Note: the PDK is modified. The flow below ran on ASAP7 with modified .lib files, in which the cells' delays, pin capacitances and power were randomly rescaled. The results are therefore not those of the original ASAP7. The other PDK files (.lef, .gds, wire RC) are unchanged.

`src/rtl/sprite_pkg.sv`:
```
// Shared types and constants for the scanline sprite renderer.
package sprite_pkg;

  localparam int unsigned SPRITE_H = 16;
  localparam int unsigned SPRITE_W = 16;

  typedef struct packed {
    logic       enable;
    logic [7:0] colour;
    logic [9:0] y;
    logic [9:0] x;
  } sprite_attr_t;

  typedef enum logic [2:0] {
    IDLE,
    ATTR_REQ,
    ATTR_WAIT,
    CHECK,
    FETCH_REQ,
    FETCH_WAIT,
    DRAW,
    FINISH
  } render_state_t;

  // Attribute word layout: [9:0] x, [19:10] y, [27:20] colour, [31] enable.
  function automatic sprite_attr_t unpack_attr(input logic enable,
                                               input logic [27:0] fields);
    sprite_attr_t a;
    a.enable = enable;
    a.colour = fields[27:20];
    a.y      = fields[19:10];
    a.x      = fields[9:0];
    return a;
  endfunction

  // Signed 11-bit distance of the scanline below the sprite's top row.
  function automatic logic [10:0] sprite_row(input logic [9:0] line,
                                             input logic [9:0] y);
    return {1'b0, line} - {1'b0, y};
  endfunction

endpackage

```
`src/rtl/sprite_row_shifter.sv`:
```
// Holds one fetched bitmap row and walks it leftmost pixel first.
module sprite_row_shifter
  import sprite_pkg::*;
(
  input  logic        clk,
  input  logic        rst_n,
  input  logic        load,
  input  logic [15:0] row,
  input  logic        step,
  output logic        pix,
  output logic [3:0]  px,
  output logic        last
);

  logic [15:0] shift_q, shift_d;
  logic [3:0]  px_q, px_d;

  always_comb begin
    shift_d = shift_q;
    px_d    = px_q;
    if (load) begin
      shift_d = row;
      px_d    = '0;
    end else if (step) begin
      shift_d = {shift_q[14:0], 1'b0};
      px_d    = px_q + 4'd1;
    end
  end

  always_ff @(posedge clk or negedge rst_n) begin
    if (!rst_n) begin
      shift_q <= '0;
      px_q    <= '0;
    end else begin
      shift_q <= shift_d;
      px_q    <= px_d;
    end
  end

  assign pix  = shift_q[15];
  assign px   = px_q;
  assign last = (px_q == 4'(SPRITE_W - 1));

endmodule

```
`src/rtl/sprite_line_renderer.sv`:
```
// Per-scanline sprite rasteriser: scans the attribute table, fetches rows of
// sprites covering the line and paints them into the line buffer.
module sprite_line_renderer
  import sprite_pkg::*;
#(
  parameter int unsigned NUM_SPRITES  = 128,
  parameter int unsigned SCREEN_W     = 640,
  parameter int unsigned MAX_PER_LINE = 16
) (
  input  logic        CLK_100,
  input  logic        reset_n,
  input  logic        line_start,
  input  logic [9:0]  line_num,
  output logic        busy,
  output logic        done,
  output logic        overflow,
  output logic [6:0]  attr_addr,
  output logic        attr_rd,
  input  logic [31:0] attr_data,
  output logic [6:0]  addr1_sprite_index,
  output logic [3:0]  addr1_sprite_line,
  output logic        r1,
  input  logic [15:0] data_r1,
  output logic        lb_we,
  output logic [9:0]  lb_addr,
  output logic [7:0]  lb_data
);

  localparam logic [6:0]  LAST_INDEX = 7'(NUM_SPRITES - 1);
  localparam logic [10:0] SCREEN_W_L = 11'(SCREEN_W);
  localparam logic [7:0]  MAX_CNT    = 8'(MAX_PER_LINE);

  render_state_t state_q, state_d;
  logic [9:0]    line_q, line_d;
  logic [6:0]    index_q, index_d;
  logic [7:0]    draw_cnt_q, draw_cnt_d;
  logic          ovf_q, ovf_d;
  sprite_attr_t  attr_q, attr_d;

  logic          shift_load, shift_step;
  logic          pix, px_last;
  logic [3:0]    px;
  logic [10:0]   row;
  logic [10:0]   sum;
  logic          visible;
  logic          advance;
  logic          unused_attr_bits;

  assign unused_attr_bits = ^attr_data[30:28];

  sprite_row_shifter u_shifter (
    .clk   (CLK_100),
    .rst_n (reset_n),
    .load  (shift_load),
    .row   (data_r1),
    .step  (shift_step),
    .pix   (pix),
    .px    (px),
    .last  (px_last)
  );

  // No vertical wrap: a negative distance (sign bit) rejects the sprite.
  assign row     = sprite_row(line_q, attr_q.y);
  assign visible = attr_q.enable && !row[10] && (row < 11'(SPRITE_H));
  // 11-bit sum so sprites hanging off the right edge are clipped, not wrapped.
  assign sum     = {1'b0, attr_q.x} + {7'b0, px};

  always_comb begin
    state_d            = state_q;
    line_d             = line_q;
    index_d            = index_q;
    draw_cnt_d         = draw_cnt_q;
    ovf_d              = ovf_q;
    attr_d             = attr_q;
    shift_load         = 1'b0;
    shift_step         = 1'b0;
    advance            = 1'b0;
    attr_rd            = 1'b0;
    attr_addr          = '0;
    r1                 = 1'b0;
    addr1_sprite_index = '0;
    addr1_sprite_line  = '0;
    lb_we              = 1'b0;
    lb_addr            = '0;
    lb_data            = '0;

    unique case (state_q)
      IDLE: begin
        if (line_start) begin
          line_d     = line_num;
          index_d    = '0;
          draw_cnt_d = '0;
          ovf_d      = 1'b0;
          state_d    = ATTR_REQ;
        end
      end
      ATTR_REQ: begin
        attr_rd   = 1'b1;
        attr_addr = index_q;
        state_d   = ATTR_WAIT;
      end
      ATTR_WAIT: begin
        attr_d  = unpack_attr(attr_data[31], attr_data[27:0]);
        state_d = CHECK;
      end
      CHECK: begin
        if (visible) begin
          if (draw_cnt_q == MAX_CNT) begin
            ovf_d   = 1'b1;
            state_d = FINISH;
          end else begin
            state_d = FETCH_REQ;
          end
        end else begin
          advance = 1'b1;
        end
      end
      FETCH_REQ: begin
        r1                 = 1'b1;
        addr1_sprite_index = index_q;
        addr1_sprite_line  = row[3:0];
        state_d            = FETCH_WAIT;
      end
      FETCH_WAIT: begin
        shift_load = 1'b1;
        state_d    = DRAW;
      end
      DRAW: begin
        shift_step = 1'b1;
        lb_we      = pix && (sum < SCREEN_W_L);
        lb_addr    = sum[9:0];
        lb_data    = attr_q.colour;
        if (px_last) begin
          draw_cnt_d = draw_cnt_q + 8'd1;
          advance    = 1'b1;
        end
      end
      FINISH: begin
        state_d = IDLE;
      end
      default: state_d = IDLE;
    endcase

    if (advance) begin
      if (index_q == LAST_INDEX) begin
        state_d = FINISH;
      end else begin
        index_d = index_q + 7'd1;
        state_d = ATTR_REQ;
      end
    end
  end

  always_ff @(posedge CLK_100 or negedge reset_n) begin
    if (!reset_n) begin
      state_q    <= IDLE;
      line_q     <= '0;
      index_q    <= '0;
      draw_cnt_q <= '0;
      ovf_q      <= 1'b0;
      attr_q     <= '0;
    end else begin
      state_q    <= state_d;
      line_q     <= line_d;
      index_q    <= index_d;
      draw_cnt_q <= draw_cnt_d;
      ovf_q      <= ovf_d;
      attr_q     <= attr_d;
    end
  end

  assign busy     = (state_q != IDLE) && (state_q != FINISH);
  assign done     = (state_q == FINISH);
  assign overflow = ovf_q;

endmodule
```
`config.mk`:
```
export PLATFORM = asap7
export DESIGN_NAME = sprite_line_renderer
export DESIGN_NICKNAME = d
export VERILOG_FILES = /design/src/rtl/sprite_pkg.sv /design/src/rtl/sprite_row_shifter.sv /design/src/rtl/sprite_line_renderer.sv
export SDC_FILE = /design/constraint.sdc
export NUM_CORES = 1
export LEC_CHECK = 0
export ABC_AREA = 1
export BUFFER_PORTS_ARGS = -buffer_cell BUFx2_ASAP7_75t_R
export CAP_MARGIN = 20
export CORE_ASPECT_RATIO = 1.2
export CORE_MARGIN = 2.5
export CORE_UTILIZATION = 50
export CORNER = WC
export DETAILED_ROUTE_END_ITERATION = 8
export HOLD_SLACK_MARGIN = 15.0
export PLACE_DENSITY = 0.81
export SLEW_MARGIN = 10
export SYNTH_ARGS = -nofsm -noshare
export SYNTH_HDL_FRONTEND = slang
export SYNTH_SLANG_ARGS = --single-unit
export TNS_END_PERCENT = 1
export WC_NLDM_LIB_FILES = /design/modified/asap7sc7p5t_AO_RVT_SS_nldm_211120.lib /design/modified/asap7sc7p5t_INVBUF_RVT_SS_nldm_220122.lib /design/modified/asap7sc7p5t_OA_RVT_SS_nldm_211120.lib /design/modified/asap7sc7p5t_SIMPLE_RVT_SS_nldm_211120.lib /design/modified/asap7sc7p5t_SEQ_RVT_SS_nldm_220123.lib
```
`constraint.sdc`:
```
# times in ps, capacitances in fF
create_clock -name CLK_100 -period 650 [get_ports CLK_100]
set_clock_uncertainty 10 [all_clocks]
set_input_delay 65 -clock CLK_100 [delete_from_list [all_inputs] [get_ports CLK_100]]
set_output_delay 65 -clock CLK_100 [all_outputs]
set_load 1 [all_outputs]
```
`asap7_excerpts/config.mk`:
```
# From asap7/config.mk (excerpt)
# A value set with ?= is a default, which the design's own settings replace.
export DONT_USE_CELLS          = *x1p*_ASAP7* *xp*_ASAP7*
export DONT_USE_CELLS          += SDF* ICG*
export IO_PLACER_H             ?= M4
export IO_PLACER_V             ?= M5
export PLACE_DENSITY ?= 0.60
export MIN_ROUTING_LAYER       ?= M2
export MIN_CLK_ROUTING_LAYER   ?= M4
export MAX_ROUTING_LAYER       ?= M7
```
`asap7_excerpts/tech.lef`:
```
# From asap7/lef/asap7_tech_1x_201209.lef (excerpt)
LAYER M1
  TYPE ROUTING ;
  DIRECTION VERTICAL ;
  PITCH 0.036 ;
  WIDTH 0.018 ;
END M1
LAYER M2
  TYPE ROUTING ;
  DIRECTION HORIZONTAL ;
  WIDTH 0.018 ;
  PITCH 0.045 0.036 ;
END M2
LAYER M3
  TYPE ROUTING ;
  DIRECTION VERTICAL ;
  PITCH 0.036 ;
  WIDTH 0.018 ;
END M3
LAYER M4
  TYPE ROUTING ;
  DIRECTION HORIZONTAL ;
  PITCH 0.048 ;
  WIDTH 0.024 ;
END M4
LAYER M5
  TYPE ROUTING ;
  DIRECTION VERTICAL ;
  PITCH 0.048 ;
  WIDTH 0.024 ;
END M5
LAYER M6
  TYPE ROUTING ;
  DIRECTION HORIZONTAL ;
  PITCH 0.064 ;
  WIDTH 0.032 ;
END M6
LAYER M7
  TYPE ROUTING ;
  DIRECTION VERTICAL ;
  PITCH 0.064 ;
  WIDTH 0.032 ;
  TYPE ROUTING ;
  DIRECTION VERTICAL ;
END M7
# From asap7/lef/asap7sc7p5t_28_R_1x_220121a.lef (excerpt)
SITE asap7sc7p5t
  CLASS CORE ;
  SIZE 0.054 BY 0.270 ;
END asap7sc7p5t
```
`asap7_excerpts/setRC.tcl`:
```
# From asap7/setRC.tcl (excerpt)
# kohm/um and fF/um, for estimates until the routed wires are extracted.
set_layer_rc -layer M2 -resistance 4.62311E-02 -capacitance 1.84542E-01
set_layer_rc -layer M3 -resistance 3.63251E-02 -capacitance 1.53955E-01
set_layer_rc -layer M4 -resistance 2.03083E-02 -capacitance 1.89434E-01
set_layer_rc -layer M5 -resistance 1.93005E-02 -capacitance 1.71593E-01
set_layer_rc -layer M6 -resistance 1.18619E-02 -capacitance 1.76146E-01
set_layer_rc -layer M7 -resistance 1.25311E-02 -capacitance 1.47030E-01
set_wire_rc -signal -resistance 3.23151E-02 -capacitance 1.73323E-01
set_wire_rc -clock -resistance 5.13971E-02 -capacitance 1.44549E-01
```
`asap7_excerpts/modified/cells.lib`:
```
/* modified .lib (not the original values) */
/* An excerpt, not the whole library; the values are the modified ones that the flow read. It holds,
   for a selection of cell families, the type with the most instances after synthesis (run 1). Some
   cells of the worst setup path after synthesis (run 1) are included. Delay tables are given for
   some arcs of that path, cut to the rows and columns near its slews and loads. Where several
   tables fit an arc's edges, the slowest sets its delay; tables that set no delay on this path are
   left out. Further tables are examples, with their first few index points only. All files have the
   units and conditions of the first. Everything else is left out. */
/* /design/modified/asap7sc7p5t_AO_RVT_SS_nldm_211120.lib (modified) */
library (asap7sc7p5t_AO_RVT_SS_nldm_211120) {
  delay_model : table_lookup;
  capacitive_load_unit (1,ff);
  leakage_power_unit : "1pW";
  time_unit : "1ps";
  voltage_unit : "1V";
  input_threshold_pct_fall : 50;
  input_threshold_pct_rise : 50;
  nom_voltage : 0.63;
  output_threshold_pct_fall : 50;
  output_threshold_pct_rise : 50;
  slew_lower_threshold_pct_fall : 10;
  slew_lower_threshold_pct_rise : 10;
  slew_upper_threshold_pct_fall : 90;
  slew_upper_threshold_pct_rise : 90;
  lu_table_template (delay_template_7x7_x1) {
    variable_1 : input_net_transition;
    variable_2 : total_output_net_capacitance;
  }
  cell (AO21x1_ASAP7_75t_R) {
    area : 0.08748;
    leakage_power () {
      value : 3063.49;
    }
    pin (Y) {
      direction : output;
      function : "(A1 * A2) + (B)";
      max_capacitance : 46.08;
      timing () {
        related_pin : "A1";
        timing_sense : positive_unate;
        timing_type : combinational;
        cell_rise (delay_template_7x7_x1) {
          index_1 ("5, 10");
          index_2 ("0.72, 1.44");
          values ( \
            "16.4354, 19.9327", \
            "17.2764, 20.7758" \
          );
        }
      }
    }
    pin (A1) {
      direction : input;
      capacitance : 0.463055;
      rise_capacitance : 0.463055;
      fall_capacitance : 0.456354;
    }
    pin (A2) {
      direction : input;
      capacitance : 0.475427;
      rise_capacitance : 0.475213;
      fall_capacitance : 0.475427;
    }
    pin (B) {
      direction : input;
      capacitance : 0.476227;
      rise_capacitance : 0.472807;
      fall_capacitance : 0.476227;
    }
  }
}
/* /design/modified/asap7sc7p5t_INVBUF_RVT_SS_nldm_220122.lib (modified) */
library (asap7sc7p5t_INVBUF_RVT_SS_nldm_211120) {
  lu_table_template (delay_template_7x7_x1) {
    variable_1 : input_net_transition;
    variable_2 : total_output_net_capacitance;
  }
  cell (BUFx2_ASAP7_75t_R) {
    area : 0.0729;
    leakage_power () {
      value : 2772.27;
    }
    pin (Y) {
      direction : output;
      function : "A";
      max_capacitance : 92.16;
      timing () {
        related_pin : "A";
        timing_sense : positive_unate;
        timing_type : combinational;
        cell_fall (delay_template_7x7_x1) {
          index_1 ("10, 20, 40");
          index_2 ("1.44, 2.88");
          values ( \
            "25.5277, 29.5577", \
            "28.6738, 32.7181", \
            "34.7906, 38.8416" \
          );
        }
      }
    }
    pin (A) {
      direction : input;
      capacitance : 0.48624;
      rise_capacitance : 0.48624;
      fall_capacitance : 0.48612;
    }
  }
  cell (INVx1_ASAP7_75t_R) {
    area : 0.04374;
    leakage_power () {
      value : 1463.82;
    }
    pin (Y) {
      direction : output;
      function : "!A";
      max_capacitance : 46.08;
      timing () {
        related_pin : "A";
        timing_sense : negative_unate;
        timing_type : combinational;
        cell_fall (delay_template_7x7_x1) {
          index_1 ("20, 40, 80, 160");
          index_2 ("0.72, 1.44");
          values ( \
            "10.657, 13.8106", \
            "14.3703, 18.8268", \
            "19.3797, 25.8039", \
            "26.225, 35.0958" \
          );
        }
      }
    }
    pin (A) {
      direction : input;
      capacitance : 0.457225;
      rise_capacitance : 0.457225;
      fall_capacitance : 0.456708;
    }
  }
}
/* /design/modified/asap7sc7p5t_OA_RVT_SS_nldm_211120.lib (modified) */
library (asap7sc7p5t_OA_RVT_SS_nldm_211120) {
  lu_table_template (delay_template_7x7_x1) {
    variable_1 : input_net_transition;
    variable_2 : total_output_net_capacitance;
  }
  cell (OA21x2_ASAP7_75t_R) {
    area : 0.10206;
    leakage_power () {
      value : 5740.06;
    }
    pin (Y) {
      direction : output;
      function : "(A1 * B) + (A2 * B)";
      max_capacitance : 92.16;
      timing () {
        related_pin : "A1";
        timing_sense : positive_unate;
        timing_type : combinational;
        cell_rise (delay_template_7x7_x1) {
          index_1 ("5, 10");
          index_2 ("1.44, 2.88");
          values ( \
            "32.6131, 38.8795", \
            "34.2667, 40.5417" \
          );
        }
      }
    }
    pin (A1) {
      direction : input;
      capacitance : 0.420664;
      rise_capacitance : 0.416831;
      fall_capacitance : 0.420664;
    }
    pin (A2) {
      direction : input;
      capacitance : 0.445198;
      rise_capacitance : 0.445198;
      fall_capacitance : 0.444559;
    }
    pin (B) {
      direction : input;
      capacitance : 0.435919;
      rise_capacitance : 0.435919;
      fall_capacitance : 0.430949;
    }
  }
}
/* /design/modified/asap7sc7p5t_SIMPLE_RVT_SS_nldm_211120.lib (modified) */
library (asap7sc7p5t_SIMPLE_RVT_SS_nldm_211120) {
  lu_table_template (delay_template_7x7_x1) {
    variable_1 : input_net_transition;
    variable_2 : total_output_net_capacitance;
  }
  power_lut_template (power_template_7x7_x1) {
    variable_1 : input_transition_time;
    variable_2 : total_output_net_capacitance;
  }
  cell (AND2x2_ASAP7_75t_R) {
    area : 0.08748;
    leakage_power () {
      value : 6165.6;
    }
    pin (Y) {
      direction : output;
      function : "(A * B)";
      max_capacitance : 92.16;
      timing () {
        related_pin : "B";
        timing_sense : positive_unate;
        timing_type : combinational;
        cell_rise (delay_template_7x7_x1) {
          index_1 ("20, 40");
          index_2 ("1.44, 2.88");
          values ( \
            "23.9896, 28.1261", \
            "28.5828, 32.7025" \
          );
        }
      }
    }
    pin (A) {
      direction : input;
      capacitance : 0.52357;
      rise_capacitance : 0.52357;
      fall_capacitance : 0.51147;
    }
    pin (B) {
      direction : input;
      capacitance : 0.573754;
      rise_capacitance : 0.573169;
      fall_capacitance : 0.573754;
    }
  }
  cell (FAx1_ASAP7_75t_R) {
    area : 0.20412;
    leakage_power () {
      value : 7156.43;
    }
    pin (CON) {
      direction : output;
      function : "(!A * !B) + (!A * !CI) + (!B * !CI)";
      max_capacitance : 46.08;
      timing () {
        related_pin : "CI";
        timing_sense : negative_unate;
        timing_type : combinational;
        when : "(A * !B)";
        cell_fall (delay_template_7x7_x1) {
          index_1 ("40, 80");
          index_2 ("0.72, 1.44, 2.88, 5.76");
          values ( \
            "29.4623, 35.5804, 47.3003, 71.2865", \
            "38.9538, 46.9283, 60.515, 84.2402" \
          );
        }
      }
    }
    pin (SN) {
      direction : output;
      function : "(A * B * !CI) + (A * !B * CI) + (!A * B * CI) + (!A * !B * !CI)";
      max_capacitance : 46.08;
    }
    pin (A) {
      direction : input;
      capacitance : 1.44602;
      rise_capacitance : 1.44602;
      fall_capacitance : 1.44318;
    }
    pin (B) {
      direction : input;
      capacitance : 1.5822;
      rise_capacitance : 1.58133;
      fall_capacitance : 1.5822;
    }
    pin (CI) {
      direction : input;
      capacitance : 1.20065;
      rise_capacitance : 1.19669;
      fall_capacitance : 1.20065;
    }
  }
  cell (NAND2x1_ASAP7_75t_R) {
    area : 0.08748;
    leakage_power () {
      value : 1325.87;
    }
    pin (Y) {
      direction : output;
      function : "(!A) + (!B)";
      max_capacitance : 46.08;
      timing () {
        related_pin : "B";
        timing_sense : negative_unate;
        timing_type : combinational;
        cell_rise (delay_template_7x7_x1) {
          index_1 ("10, 20, 40");
          index_2 ("0.72, 1.44");
          values ( \
            "11.1689, 15.1306", \
            "14.0384, 17.8558", \
            "18.4844, 23.5102" \
          );
        }
      }
      internal_power () {
        related_pin : "B";
        rise_power (power_template_7x7_x1) {
          index_1 ("5, 10");
          index_2 ("0.72, 1.44");
          values ( \
            "0.142447, 0.146903", \
            "0.136597, 0.142176" \
          );
        }
      }
    }
    pin (A) {
      direction : input;
      capacitance : 0.739919;
      rise_capacitance : 0.739919;
      fall_capacitance : 0.713936;
    }
    pin (B) {
      direction : input;
      capacitance : 0.739555;
      rise_capacitance : 0.739482;
      fall_capacitance : 0.739555;
    }
  }
  cell (NOR2x1_ASAP7_75t_R) {
    area : 0.08748;
    leakage_power () {
      value : 1798.86;
    }
    pin (Y) {
      direction : output;
      function : "(!A * !B)";
      max_capacitance : 46.08;
      timing () {
        related_pin : "B";
        timing_sense : negative_unate;
        timing_type : combinational;
        cell_rise (delay_template_7x7_x1) {
          index_1 ("40, 80");
          index_2 ("0.72, 1.44, 2.88, 5.76");
          values ( \
            "25.6165, 33.5774, 46.2004, 69.145", \
            "31.7704, 42.2407, 59.3275, 85.4048" \
          );
        }
      }
      internal_power () {
        related_pin : "B";
        rise_power (power_template_7x7_x1) {
          index_1 ("5, 10, 20");
          index_2 ("0.72, 1.44, 2.88");
          values ( \
            "0.204132, 0.207103, 0.208734", \
            "0.198659, 0.202222, 0.205203", \
            "0.194243, 0.197142, 0.201593" \
          );
        }
      }
    }
    pin (A) {
      direction : input;
      capacitance : 0.78037;
      rise_capacitance : 0.757866;
      fall_capacitance : 0.78037;
    }
    pin (B) {
      direction : input;
      capacitance : 0.793193;
      rise_capacitance : 0.793193;
      fall_capacitance : 0.791763;
    }
  }
  cell (OR2x2_ASAP7_75t_R) {
    area : 0.08748;
    pin (Y) {
      direction : output;
      function : "(A) + (B)";
      max_capacitance : 92.16;
      timing () {
        related_pin : "A";
        timing_sense : positive_unate;
        timing_type : combinational;
        cell_fall (delay_template_7x7_x1) {
          index_1 ("40, 80");
          index_2 ("1.44, 2.88");
          values ( \
            "39.8551, 44.5388", \
            "46.8936, 51.8341" \
          );
        }
      }
    }
    pin (A) {
      direction : input;
      capacitance : 0.439922;
      rise_capacitance : 0.432118;
      fall_capacitance : 0.439922;
    }
    pin (B) {
      direction : input;
      capacitance : 0.452744;
      rise_capacitance : 0.452744;
      fall_capacitance : 0.451808;
    }
  }
  cell (OR3x1_ASAP7_75t_R) {
    area : 0.08748;
    leakage_power () {
      value : 3244.7;
    }
    pin (Y) {
      direction : output;
      function : "(A) + (B) + (C)";
      max_capacitance : 46.08;
    }
    pin (A) {
      direction : input;
      capacitance : 0.510736;
      rise_capacitance : 0.510736;
      fall_capacitance : 0.510048;
    }
    pin (B) {
      direction : input;
      capacitance : 0.47514;
      rise_capacitance : 0.469007;
      fall_capacitance : 0.47514;
    }
    pin (C) {
      direction : input;
      capacitance : 0.475624;
      rise_capacitance : 0.467316;
      fall_capacitance : 0.475624;
    }
  }
  cell (TIEHIx1_ASAP7_75t_R) {
    area : 0.04374;
    leakage_power () {
      value : 2.12162;
    }
    pin (H) {
      direction : output;
      function : "1";
    }
  }
  cell (XOR2x2_ASAP7_75t_R) {
    area : 0.16038;
    leakage_power () {
      value : 4213.16;
    }
    pin (Y) {
      direction : output;
      function : "(A * !B) + (!A * B)";
      max_capacitance : 92.16;
      timing () {
        related_pin : "A";
        timing_sense : negative_unate;
        timing_type : combinational;
        when : "B";
        cell_fall (delay_template_7x7_x1) {
          index_1 ("10, 20");
          index_2 ("1.44, 2.88");
          values ( \
            "45.2584, 50.2757", \
            "48.6472, 53.7029" \
          );
        }
      }
    }
    pin (A) {
      direction : input;
      capacitance : 0.813365;
      rise_capacitance : 0.752167;
      fall_capacitance : 0.813365;
    }
    pin (B) {
      direction : input;
      capacitance : 0.86511;
      rise_capacitance : 0.86511;
      fall_capacitance : 0.857426;
    }
  }
}
/* /design/modified/asap7sc7p5t_SEQ_RVT_SS_nldm_220123.lib (modified) */
library (asap7sc7p5t_SEQ_RVT_SS_nldm_220123) {
  lu_table_template (delay_template_7x7) {
    variable_1 : input_net_transition;
    variable_2 : total_output_net_capacitance;
  }
  power_lut_template (passive_power_template_7x1) {
    variable_1 : input_transition_time;
  }
  cell (DFFASRHQNx1_ASAP7_75t_R) {
    area : 0.37908;
    leakage_power () {
      value : 7368.08;
    }
    pin (QN) {
      direction : output;
      function : "IQN";
      max_capacitance : 46.08;
      timing () {
        related_pin : "CLK";
        timing_sense : non_unate;
        timing_type : rising_edge;
        cell_fall (delay_template_7x7) {
          index_1 ("5, 10");
          index_2 ("2.88, 5.76, 11.52");
          values ( \
            "123.634, 148.088, 186.961", \
            "125.843, 150.28, 189.196" \
          );
        }
      }
    }
    pin (CLK) {
      direction : input;
      capacitance : 0.347186;
      rise_capacitance : 0.347186;
      fall_capacitance : 0.346717;
      internal_power () {
        when : "(!D * !RESETN * !SETN * !QN)";
        rise_power (passive_power_template_7x1) {
          index_1 ("5, 10");
          values ( \
            "0.248354, 0.246514" \
          );
        }
      }
    }
    pin (D) {
      direction : input;
      capacitance : 0.422249;
      rise_capacitance : 0.422249;
      fall_capacitance : 0.417354;
    }
    pin (RESETN) {
      direction : input;
      capacitance : 0.56322;
      rise_capacitance : 0.56322;
      fall_capacitance : 0.560853;
    }
    pin (SETN) {
      direction : input;
      capacitance : 0.821128;
      rise_capacitance : 0.821128;
      fall_capacitance : 0.82072;
    }
    ff (IQN,IQNN) {
      clear : "!SETN";
      clocked_on : "CLK";
      next_state : "!D";
      preset : "!RESETN";
    }
  }
}
```
(results with the modified .lib)
# Use of the excerpt's cells after synthesis (run 1)
# synth_cells_by_type
cell_type	count	area_um2
INVx1	100	4.374
DFFASRHQNx1	78	29.568
NAND2x1	67	5.861
NOR2x1	61	5.336
AO21x1	58	5.074
AND2x2	37	3.237
BUFx2	29	2.114
OR3x1	9	0.787
OA21x2	8	0.816
XOR2x2	5	0.802
FAx1	4	0.816
OR2x2	3	0.262
TIEHIx1	1	0.044
other types (20)	110	13.909
total	570	73.002

# Slew, load and delay along the worst setup path after synthesis (run 1)
# No wires, ideal clock.
# synth_launch
kind	reg2out
launch_clk_at_ps	0.0
# synth_path_arcs
cell_type	arc	edges	input_transition_ps	output_load_fF	arc_delay_ps	out_arrival_ps
DFFASRHQNx1	CLK->QN	rise->fall	0.0	3.42	126.0	126.0
OR2x2	A->Y	fall->fall	77.6	0.49	43.2	169.2
BUFx2	A->Y	fall->fall	13.3	1.79	27.5	196.8
FAx1	CI->CON	fall->rise	14.5	0.46	25.1	221.9
INVx1	A->Y	rise->fall	56.3	1.20	19.9	241.8
FAx1	CI->CON	fall->rise	20.7	1.20	35.8	277.7
FAx1	CI->CON	rise->fall	69.7	1.53	44.8	322.5
NOR2x1	B->Y	fall->rise	53.1	2.01	42.0	364.5
AND3x1	A->Y	rise->rise	55.6	1.78	39.5	404.0
AND2x2	B->Y	rise->rise	25.8	1.49	25.5	429.5
XOR2x2	A->Y	rise->fall	13.9	1.19	45.7	475.2
OR2x2	B->Y	fall->fall	19.7	0.74	32.5	507.7
NAND2x1	B->Y	fall->rise	12.7	0.64	11.5	519.2
AND3x1	A->Y	rise->rise	17.5	1.00	27.7	547.0
# synth_path_end
t_arrival_ps	547.0
required_time_ps	575.0
path_slack_ps	28.0

(results with the modified .lib)
==> summary.txt, run 1 <==
Logic synthesis
  – Sequential-to-total area share from yosys stat: between 40% and 50%
  – Synth Flop Type: DFFASRHQNx1
  – Largest family of logic cells by synthesized area: simple AND/OR/NAND/NOR gates
  – Mean Syn Cell Area: between 0.1 and 0.15 um2
  – Post-synthesis compound-gate area fraction: 19.4%
  – Synth warn: 1
  – Cells after Synth: 570
  – Post-synthesis xor/xnor area fraction: around 1.1%
  – Synth Register Bits: between 70 and 80
  – Synth cell types: 33
  – Async SR Flop Fraction: 100%
  – Post-synthesis simple-gate area fraction: between 20 and 30%
  – Post-synthesis cell area: 73.0 um2
  – Adder-Cell Fraction of Synth Area: between 1 and 1.5%

Finish
  – Layout cell share with drive strength beyond 1: a little under two fifths
  – Fillers: 699
  – Highest-count cells in the layout ignoring fill and taps: BUFx2, INVx1, DFFASRHQNx1, TIEHIx1, NAND2x1
  – Core Util, Final: between 60% and 70%
  – Final layout net count: 914
  – Synthesis-to-layout area growth: 30.5%
  – Commonest non-fill, non-tap cell in the layout: BUFx2
  – # diodes: 0

Power and ir drop
  – Leakage power: approximately 1700 nW
  – Pwr dens: 7210 mW/mm2
  – Total Power: 0.687 mW
  – Peak VDD IR: 3.36 mV

Floorplanning
  – Die extent in x: 16.0 um
  – I/O pin cnt: a little over 100
  – FP Rows: 48
  – Initial core utilization: about half
  – Die H: about 18 um
  – CORE AREA: approximately 140 um2
  – Die area: roughly 300 um2

GRT
  – Total track usage: 7.02%
  – M3 usage: between 10% and 20%
  – GRT Max-Usage Layer: M3
  – M4 Resource Use GR: 3.27%
  – Grt M2 use: ~14%
  – First-pass GRT wire length: between 2000 and 3000 um
  – Vias in the first global route: 5700
  – Largest net degree at the start of global routing: 45
  – Total grt overflow: 0

Drt
  – Vias per std cell: between 6 and 7
  – DRC viols: 0
  – Detailed Routing Iterations Pass 1: 4
  – Initial DRC Count: between 100 and 150
  – Via count: slightly below 6000
  – Post-route ant nets: 0
  – Routed wire length: 1690 um
  – WL per Instance: around 1.8 um

Critical path
  – Register-to-register setup slack: roughly 140 ps
  – Nature of the critical path endpoint: output pin
  – Crit Path Category: flip-flop to output pin
  – Critical path data arrival time: around 620 ps
  – Worst setup SP type: flip-flop
  – WP data required: around 580 ps
  – Critical Path Fanout Max: 3

STA
  – Hold slack: between 15 and 20 ps
  – FMAX: around 1400 MHz
  – Post-layout min period: roughly 700 ps
  – Final Max Slew Viols: 0
  – Final setup margin: -49.1 ps
  – Crit share post-route: 108%
  – Max_slew headroom: between 30% and 40%
  – Final Hold Fails: 0
  – Worst Tran Pin Value: 199 ps
  – RSZ-0062 raised after global routing: true
  – Final setup violation count: 3

Run status
  – Failing checks: setup timing
  – Outcome: finished, violations left

Clock network
  – Clock latency on the worst-skew pair: 78 ps
  – CTS max path bufs: 2
  – TritonCTS clock tree: built
  – CTS root buf: BUFx4
  – Clk sinks: 78
  – Clock slew at reported path FFs: 30 ps
  – Number of buffers created by CTS: 9
  – H-tree depth: 3

Min path
  – Worst min path class: primary input to flip-flop

Flow run
  – MaxCap Viol Count: 0

Place
  – PortBufs: between 90 and 100
  – RePlAce Congestion: approximately 0.55
  – Dpl ws: ~32 ps
  – Dpl hpwl: around 1200 um
==> cells by family (layout without fill, tap and decap cells) <==
group / after synthesis / in the layout
AO/OA/AOI/OAI: 124 / 124
XOR/XNOR: 5 / 5
adder cells (fa/ha/maj): 4 / 4
buffers and inverters: 138 / 344
flip-flops: 78 / 78
other: 1 / 78
AND/OR/NAND/NOR: 220 / 220
==> synth_stat cells, types with 4 or more instances <==
| cell type | n | share of area (%) |
|---|---|---|
| AND2x2 | 37 | 4.4 |
| AND3x1 | 22 | 2.6 |
| AO21x1 | 58 | 7.0 |
| AO221x1 | 5 | 1.0 |
| AOI21x1 | 23 | 3.7 |
| AOI221x1 | 11 | 3.1 |
| AOI22x1 | 4 | 0.80 |
| BUFx2 | 29 | 2.9 |
| DFFASRHQNx1 | 78 | 41 |
| FAx1 | 4 | 1.1 |
| INVx1 | 100 | 6.0 |
| INVx2 | 7 | 0.56 |
| NAND2x1 | 67 | 8.0 |
| NAND2x2 | 8 | 1.6 |
| NAND3x1 | 4 | 0.88 |
| NOR2x1 | 61 | 7.3 |
| OA21x2 | 8 | 1.1 |
| OAI21x1 | 7 | 1.1 |
| OR3x1 | 9 | 1.1 |
| XOR2x2 | 5 | 1.1 |
==> what timing repair did <==
item	CTS	global route
endpoints found under the setup margin	3	5
endpoints found under the hold margin	93	1
pin swaps	5	1
setup buffers	6	3
resized for setup	4	4
hold buffers	103	1
==> per-stage QoR <==
step / instances / area, um2 / TNS, ps
after floorplan: 647 / 76.4 / 0
after global placement: 821 / 85.0 / 0
after detailed placement: 821 / 85.0 / 0
after CTS: 945 / 94.8 / -71.1
after global routing: 949 / 95.3 / -225
final: 949 / 95.3 / -108
==> sequential cells by signal, summed over array words and instances, names as in the netlist <==
signal	cells
attr_q	29
line_q	10
state_q	3
overflow	1
u_shifter.shift_q	16
draw_cnt_q	8
u_shifter.px	4
index_q	7
==> critical path, cell delays in order, from the launching register on <==
cell and delay [ps]:
DFFASRHQNx1 116, OR2x2 45, FAx1 29, INVx1 22
FAx1 42, FAx1 47, NOR2x1 38, AND3x2 41
AND2x4 23, XOR2x2 45, OR2x2 33, NAND2x1 13
AND3x1 27, BUFx3 22
==> power breakdown <==
group | switching (mW) | leakage [nW] | internal, mW
clock network | 0.0341 | 45.2 | 0.0444
registers | 0.0379 | 325 | 0.203
logic | 0.185 | 1370 | 0.180
==> final cells by class <==
type	count	area [um2]	share of cell area, %
Clock buffer	11	1.36	1.42
Clock inverter	4	0.321	0.337
Inverter	109	5.00	5.25
Multi-Input combinational cell	353	36.4	38.2
Sequential cell	78	29.6	31.0
Tap cell	96	2.80	2.94
Tie cell	78	3.41	3.58
Timing Repair Buffer	220	16.4	17.2
==> layer usage <==
layer / part of all wire [%] / routed length, um / vias to the layer above
M7: 0 / 0 / -
M1: - / - / 2258
M2: 34 / 575 / 3093
M3: 50 / 844 / 367
M6: 0 / 0 / 0
M4: 13 / 213 / 45
M5: 3.6 / 61 / 0
==> worst paths after layout <==
check | start | end | depth (start not counted)
setup / recovery | u_shifter.px[0] | lb_we | 13
hold / removal | data_r1[5] | u_shifter.shift_q[5] | 4
setup reg to reg | line_q[0] | index_q[4] | 15
hold reg to reg | overflow | overflow | 1
max in group asynchronous | reset_n | attr_q[12] | 3
min in group asynchronous | reset_n | u_shifter.px[2] | 3
Note: power is estimated with default switching activity, not from simulation.
==> run 2, diff against run 1 <==
--- a/config.mk
+++ b/config.mk
@@ -5,7 +5,7 @@
 export SDC_FILE = /design/constraint.sdc
 export NUM_CORES = 1
 export LEC_CHECK = 0
-export ABC_AREA = 1
+export ABC_AREA = 0
 export BUFFER_PORTS_ARGS = -buffer_cell BUFx2_ASAP7_75t_R
 export CAP_MARGIN = 20
 export CORE_ASPECT_RATIO = 1.2
(results with the modified .lib)
==> summary.txt, run 2 <==
Floorplanning
  – Initial core utilization: 51.3% (-0.063 points)
  – CORE AREA: 136 um2 (-4.5%)
  – I/O pin cnt: 103 (unchanged)
  – Die area: 283 um2 (-3.3%)
  – Die extent in x: 15.8 um (-1.6%)
  – Die H: 17.9 um (-1.7%)
  – FP Rows: 47 (-2.1%)

GRT
  – Total grt overflow: 0 (unchanged)
  – Total track usage: 6.65% (-0.37 points)
  – Vias in the first global route: 5268 (-7.6%)
  – First-pass GRT wire length: 2500 um (-8.4%)
  – Largest net degree at the start of global routing: 79 (+76%)

Finish
  – Biggest register: attr_q
  – # diodes: 0 (unchanged)
  – Commonest non-fill, non-tap cell in the layout: BUFx2
  – Max reg flops: 29 (unchanged)
  – Synthesis-to-layout area growth: 29.9%
  – Final layout net count: 822 (-10%)
  – Post-route cell area: 90.5 um2 (-5.0%)
  – Fillers: 671 (-4.0%)
  – Highest-count cells in the layout ignoring fill and taps: BUFx2, DFFASRHQNx1, TIEHIx1
  – Largest regs: attr_q x29, u_shifter.shift_q x16, line_q x10
  – Final cell count without fillers: 856 (-9.8%)
  – Layout cell share with drive strength beyond 1: 41.6% (+4.6 points)

Drt
  – Initial DRC Count: 172 (+24%)
  – Vias per std cell: 6.32 (+4.0%)
  – Detailed Routing Iterations Pass 1: 4 (unchanged)
  – DRC viols: 0 (unchanged)
  – Routed wire length: 1560 um (-7.9%)
  – Post-route ant nets: 0 (unchanged)
  – Via count: 5406 (-6.2%)
  – WL per Instance: 1.82 um (+2.2%)

Logic synthesis
  – Synth Flop Type: DFFASRHQNx1
  – Async SR Flop Fraction: 100% (unchanged)
  – Adder-Cell Fraction of Synth Area: 1.55% (+0.43 points)
  – Post-synthesis xor/xnor area fraction: 4.63% (+3.5 points)
  – Synth warn: 1 (unchanged)
  – Post-synthesis cell area: 69.6 um2 (-4.6%)
  – Cells after Synth: 500 (-12%)
  – Post-synthesis simple-gate area fraction: 24.4% (-3.7 points)
  – Main area contributors after synthesis: DFFASRHQNx1, NOR2x1, AO21x1
  – Post-synthesis compound-gate area fraction: 19.9% (+0.44 points)
  – Synth cell types: 42 (+27%)
  – Mean Syn Cell Area: 0.139 um2 (+8.7%)
  – Largest family of logic cells by synthesized area: simple AND/OR/NAND/NOR gates
  – Synth Register Bits: 78 (unchanged)
  – Sequential-to-total area share from yosys stat: 42.5% (+2.0 points)
  – Leading area contributor after synthesis: DFFASRHQNx1
  – Most frequent cells after synthesis: DFFASRHQNx1, NOR2x1, AO21x1
  – Area share of the largest cell type after synthesis: 42.5% (+2.0 points)
  – Most common cell in the netlist: DFFASRHQNx1

STA
  – Final setup violation count: 3 (unchanged)
  – Worst Tran Pin Value: 215 ps (+15.3 ps)
  – Final Max Slew Viols: 0 (unchanged)
  – Final setup margin: -25.1 ps (+24.0 ps)
  – RSZ-0062 raised after global routing: true
  – Post-layout min period: 675 ps (-24.0 ps)
  – Final Hold Fails: 0 (unchanged)
  – Crit share post-route: 104% (-3.7 points)
  – FMAX: 1480 MHz (+3.6%)
  – Max_slew headroom: 33.0% (-4.8 points)

Place
  – RePlAce Congestion: 0.588 (+7.8%)
  – PortBufs: 99 (unchanged)
  – Dpl hpwl: 1140 um (-7.3%)
  – Placed cell areas: 81.3 um2 (-4.3%)
  – Dpl cells: 747 (-9.0%)

Critical path
  – RR Endpoint: draw_cnt_q[7]
  – Crit path from: u_shifter.px[0]
  – Reg2reg path depth: 10 (-5)
  – Worst R2R Start: u_shifter.px[1]
  – Critical Path Fanout Max: 2 (-1)
  – Critical path data arrival time: 600 ps (-24 ps)
  – Register-to-register setup slack: 26 ps (-109 ps)
  – Crit Path Category: flip-flop to output pin
  – Nature of the critical path endpoint: output pin
  – Worst setup SP type: flip-flop
  – WP data required: 575 ps (about the same)

Clock network
  – Clock slew at reported path FFs: 29 ps (-2 ps)
  – Clock latency on the worst-skew pair: 78 ps (about the same)
  – Number of buffers created by CTS: 9 (unchanged)
  – CTS max path bufs: 2 (unchanged)
  – Clk sinks: 78 (unchanged)
  – H-tree depth: 3 (unchanged)
  – CTS root buf: BUFx4
  – TritonCTS clock tree: built

Power and ir drop
  – Pwr dens: 7410 mW/mm2 (+2.9%)
  – Peak VDD IR: 3.17 mV (-5.4%)
  – Leakage power: 1740 nW (-0.36%)

Run status
  – Outcome: finished, violations left
  – Failing checks: setup timing

Flow run
  – MaxCap Viol Count: 0 (unchanged)

Min path
  – Worst min path class: primary input to asynchronous set/reset pin
[run 2: cell count changes in the layout (fill, tap and decap cells not counted), moves of 8 or more]
cell,change
AOI221x1,-11
NAND2x2,-8
OR3x1,+8
NAND2x1,-56
XNOR2x2,+11
AO221x1,+12
OR2x2,+9
BUFx2,-15
INVx1,-47
AOI21x1,-22
AO22x1,+9
[run 2: cells by family after synthesis]
kind of cell / count (synthesis)
buffers and inverters: 86
other: 1
AND/OR/NAND/NOR: 185
XOR/XNOR: 20
flip-flops: 78
AO/OA/AOI/OAI: 124
adder cells (fa/ha/maj): 6
[run 2: layout make-up]
class,count,area (um2),area share [%]
inverter,52,2.29,2.53
clock buffer,12,1.39,1.53
multi-input combinational,335,35.2,38.9
tie,78,3.41,3.77
tap,94,2.74,3.03
clock inverter,4,0.321,0.354
sequential,78,29.6,32.7
timing repair buffer,203,15.6,17.2
[run 2: where the power goes]
group	switching [mW]	total, mW	internal, mW
Combinational	0.160	0.357	0.195
Sequential	0.0378	0.236	0.198
Clock	0.0333	0.0779	0.0446
Total	0.232	0.671	0.438
[run 2: metal layers]
metal / track usage (%) / vias up / wire [um]
M3: 15.4 / 319 / 853
M6: 0 / 0 / 0
M5: 1.83 / 0 / 63
M1: - / 2106 / -
M4: 2.19 / 77 / 142
M7: 0 / - / 0
M2: 12.5 / 2904 / 501
[run 2: worst max path at each step]
stage,to,slack [ps],depth (start not counted)
floorplan,lb_addr[9],28,10
CTS,lb_addr[9],-35,11
finish,lb_addr[9],-25,11
detailed placement,lb_addr[9],32,10
global route,lb_addr[9],-49,11
global placement,draw_cnt_q[7],43,9
[run 2: critical path: stages, from the launching register on]
cell,delay [ps]
DFFASRHQNx1,118
OR2x6,45
FAx1,27
INVx1,21
FAx1,37
FAx1,44
OR3x1,51
OR2x2,35
OR3x1,44
XOR2x2,58
AND2x2,22
BUFx6f,19
[run 2: per-stage QoR]
stage          setup WS, ps  hold slack (ps)  total power [mW]  setup TNS, ps  utilization (%)
2_1_floorplan          27.8             21.4             0.541              0                -
3_3_place_gp           43.4             73.7             0.574              0             59.9
6_report              -25.1             19.8             0.671          -36.8             66.7
3_5_place_dp           32.2             73.8             0.581              0             59.9
4_1_cts               -35.2             15.7             0.668          -62.1             66.0
5_1_grt               -49.1             16.0             0.697           -117             66.7
[run 2: repair_timing]
item / 4_1_cts / 5_1_grt
pin swaps: 5 / 4
endpoints found under the hold margin: 54 / 44
setup endpoints to repair: 4 / 4
cloned: 0 / 0
resized for setup: 3 / 1
hold buffers: 85 / 3
setup buffers: 3 / 0
==> run 3, diff against run 2 <==
--- a/config.mk
+++ b/config.mk
@@ -9,12 +9,12 @@
 export BUFFER_PORTS_ARGS = -buffer_cell BUFx2_ASAP7_75t_R
 export CAP_MARGIN = 20
 export CORE_ASPECT_RATIO = 1.2
-export CORE_MARGIN = 2.5
+export CORE_MARGIN = 1.2
 export CORE_UTILIZATION = 50
 export CORNER = WC
 export DETAILED_ROUTE_END_ITERATION = 8
 export HOLD_SLACK_MARGIN = 15.0
-export PLACE_DENSITY = 0.81
+export PLACE_DENSITY = 0.85
 export SLEW_MARGIN = 10
 export SYNTH_ARGS = -nofsm -noshare
 export SYNTH_HDL_FRONTEND = slang
(results with the modified .lib)
==> summary.txt, run 3 (synthesis results as in run 2) <==
Run status
  – Outcome: finished, violations left
  – Failing checks: setup timing

Critical path
  – Worst path buffer plus inverter count: 2 (unchanged)
  – Reg2reg path depth: 10 (unchanged)
  – Top Family by Delay on Critical Path: simple AND/OR/NAND/NOR gates
  – Critical path data arrival time: 602 ps (+2 ps)
  – Worst R2R Start: u_shifter.px[1]
  – CP most frequent cell: FAx1
  – WP data required: 575 ps (about the same)
  – RR Endpoint: draw_cnt_q[7]
  – Critical Path Fanout Max: 2 (unchanged)
  – Register-to-register setup slack: 22 ps (-3 ps)
  – Nature of the critical path endpoint: output pin
  – Crit Path Category: flip-flop to output pin
  – Slowest-stage cell, CP: DFFASRHQNx1
  – Delay of the slowest critical-path stage: 118 ps (about the same)
  – Worst setup SP type: flip-flop
  – Critical-path cell list: OR2x6, FAx1, INVx1, FAx1, FAx1, OR3x1, OR2x2, OR3x1, XOR2x2, AND2x2, BUFx3

Drt
  – WL M3: 839 um (-1.6%)
  – DRC viols: 0 (unchanged)
  – Via count: 5417 (+0.20%)
  – M4 routed WL: 123 um (-13%)
  – Post-route ant nets: 0 (unchanged)
  – Routed wire length: 1500 um (-4.0%)
  – Vias per std cell: 6.33 (+0.20%)
  – WL per Instance: 1.75 um (-4.0%)
  – Detailed Routing Iterations Pass 1: 4 (unchanged)
  – Routed M2 length: 481 um (-4.0%)
  – Initial DRC Count: 154 (-10%)

Place
  – PortBufs: 99 (unchanged)
  – RePlAce Congestion: 0.610 (+3.7%)
  – Dpl ws: 22.1 ps (-10.1 ps)
  – Dpl hpwl: 1040 um (-8.7%)

Min path
  – Hold depth: 4
  – Worst min path class: primary input to flip-flop
  – WHS Endpoint: line_q[3]
  – HP Start: line_num[3]

GRT
  – Vias in the first global route: 5306 (+0.72%)
  – Total grt overflow: 0 (unchanged)
  – First-pass GRT wire length: 2440 um (-2.1%)
  – Largest net degree at the start of global routing: 79 (unchanged)
  – Total track usage: 9.10% (+2.5 points)

STA
  – FMAX: 1480 MHz (-0.25%)
  – Worst Tran Pin Value: 211 ps (-3.17 ps)
  – RSZ-0062 raised after global routing: true
  – Post-layout min period: 677 ps (+1.69 ps)
  – Final Max Slew Viols: 0 (unchanged)
  – Final Hold Fails: 0 (unchanged)
  – Max_slew headroom: 33.9% (+0.99 points)
  – Final setup violation count: 3 (unchanged)
  – Crit share post-route: 104% (+0.26 points)
  – Final setup margin: -26.8 ps (-1.69 ps)

Clock network
  – H-tree depth: 3 (unchanged)
  – Clk sinks: 78 (unchanged)
  – Clock latency on the worst-skew pair: 77 ps (about the same)
  – TritonCTS clock tree: built
  – CTS root buf: BUFx4
  – Number of buffers created by CTS: 9 (unchanged)
  – Clock slew at reported path FFs: 29 ps (about the same)
  – CTS max path bufs: 2 (unchanged)

Floorplanning
  – FP Rows: 47 (unchanged)
  – CORE AREA: 136 um2 (unchanged)
  – I/O pin cnt: 103 (unchanged)
  – Die area: 202 um2 (-29%)
  – Die extent in x: 13.2 um (-16%)
  – Die H: 15.3 um (-15%)
  – Initial core utilization: 51.3% (unchanged)

Power and ir drop
  – Peak VDD IR: 2.82 mV (-11%)
  – Leakage power: 1730 nW (-0.51%)
  – Pwr dens: 7380 mW/mm2 (-0.41%)
  – Total Power: 0.667 mW (-0.52%)

Finish
  – # diodes: 0 (unchanged)
  – Final layout net count: 824 (+0.24%)
  – Highest-count cells in the layout ignoring fill and taps: BUFx2, DFFASRHQNx1, TIEHIx1
  – Biggest register: attr_q
  – Layout cell share with drive strength beyond 1: 41.6% (unchanged)
  – Largest regs: attr_q x29, u_shifter.shift_q x16, line_q x10
  – Commonest non-fill, non-tap cell in the layout: BUFx2
  – Synthesis-to-layout area growth: 29.8%
  – Fillers: 669 (-0.30%)
  – Max reg flops: 29 (unchanged)

Flow run
  – MaxCap Viol Count: 0 (unchanged)
[run 3: power breakdown]
| group | switching, mW | leakage [nW] | internal [mW] |
|---|---|---|---|
| Clock | 0.0322 | 39.4 | 0.0421 |
| Combinational | 0.160 | 1370 | 0.194 |
| Sequential | 0.0383 | 322 | 0.198 |
[run 3: per-layer routing]
metal  share of wire, %  vias up  global-route usage [%]
M1                    -     2109                       -
M2                   32     2932                    17.7
M3                   56      298                    21.1
M4                  8.2       78                    2.41
M5                  3.7        0                    2.53
M6                    0        0                       0
M7                    0        -                       0
[run 3: worst max-delay path by stage]
| stage | endpoint | cells past startpoint | start | slack (ps) |
|---|---|---|---|---|
| detailed placement | lb_addr[9] | 10 | u_shifter.px[1] | 22 |
| floorplan | lb_addr[9] | 10 | u_shifter.px[0] | 28 |
| finish | lb_addr[9] | 11 | attr_q[0] | -27 |
| global placement | lb_addr[9] | 10 | u_shifter.px[1] | 32 |
| CTS | lb_addr[9] | 11 | attr_q[0] | -29 |
| global route | lb_addr[9] | 11 | u_shifter.px[0] | -50 |
[run 3: stage by stage]
step           cells  util, %  setup TNS [ps]  hold slack, ps  instance area, um2
4_1_cts          848     65.8           -46.9            15.6                89.3
6_report         856     66.6           -45.5            22.3                90.4
5_1_grt          856     66.6            -118            17.9                90.4
3_5_place_dp     745     59.8               0            74.0                81.1
3_3_place_gp     745     59.8               0            73.5                81.1
2_1_floorplan    577        -               0            21.4                73.0
[run 3: worst min-delay path, cell delays in order]
cell and delay, ps:
BUFx2 20, BUFx2 23, AND3x1 15, AO21x1 16
[run 3: area by class of cell]
cell class	count	area [um2]	area share, %
clock buffer	12	1.36	1.50
clock inverter	2	0.160	0.177
inverter	52	2.29	2.53
multi-input combinational	335	35.2	38.9
sequential	78	29.6	32.7
tap	94	2.74	3.03
tie	78	3.41	3.77
timing repair buffer	205	15.7	17.4
[run 3: what timing repair did]
action                                  4_1_cts  5_1_grt
endpoints found under the setup margin        4        4
endpoints found under the hold margin        55       10
pin swaps                                     5        3
hold buffers                                 85        5
resized for setup                             3        0
setup buffers                                 4        1
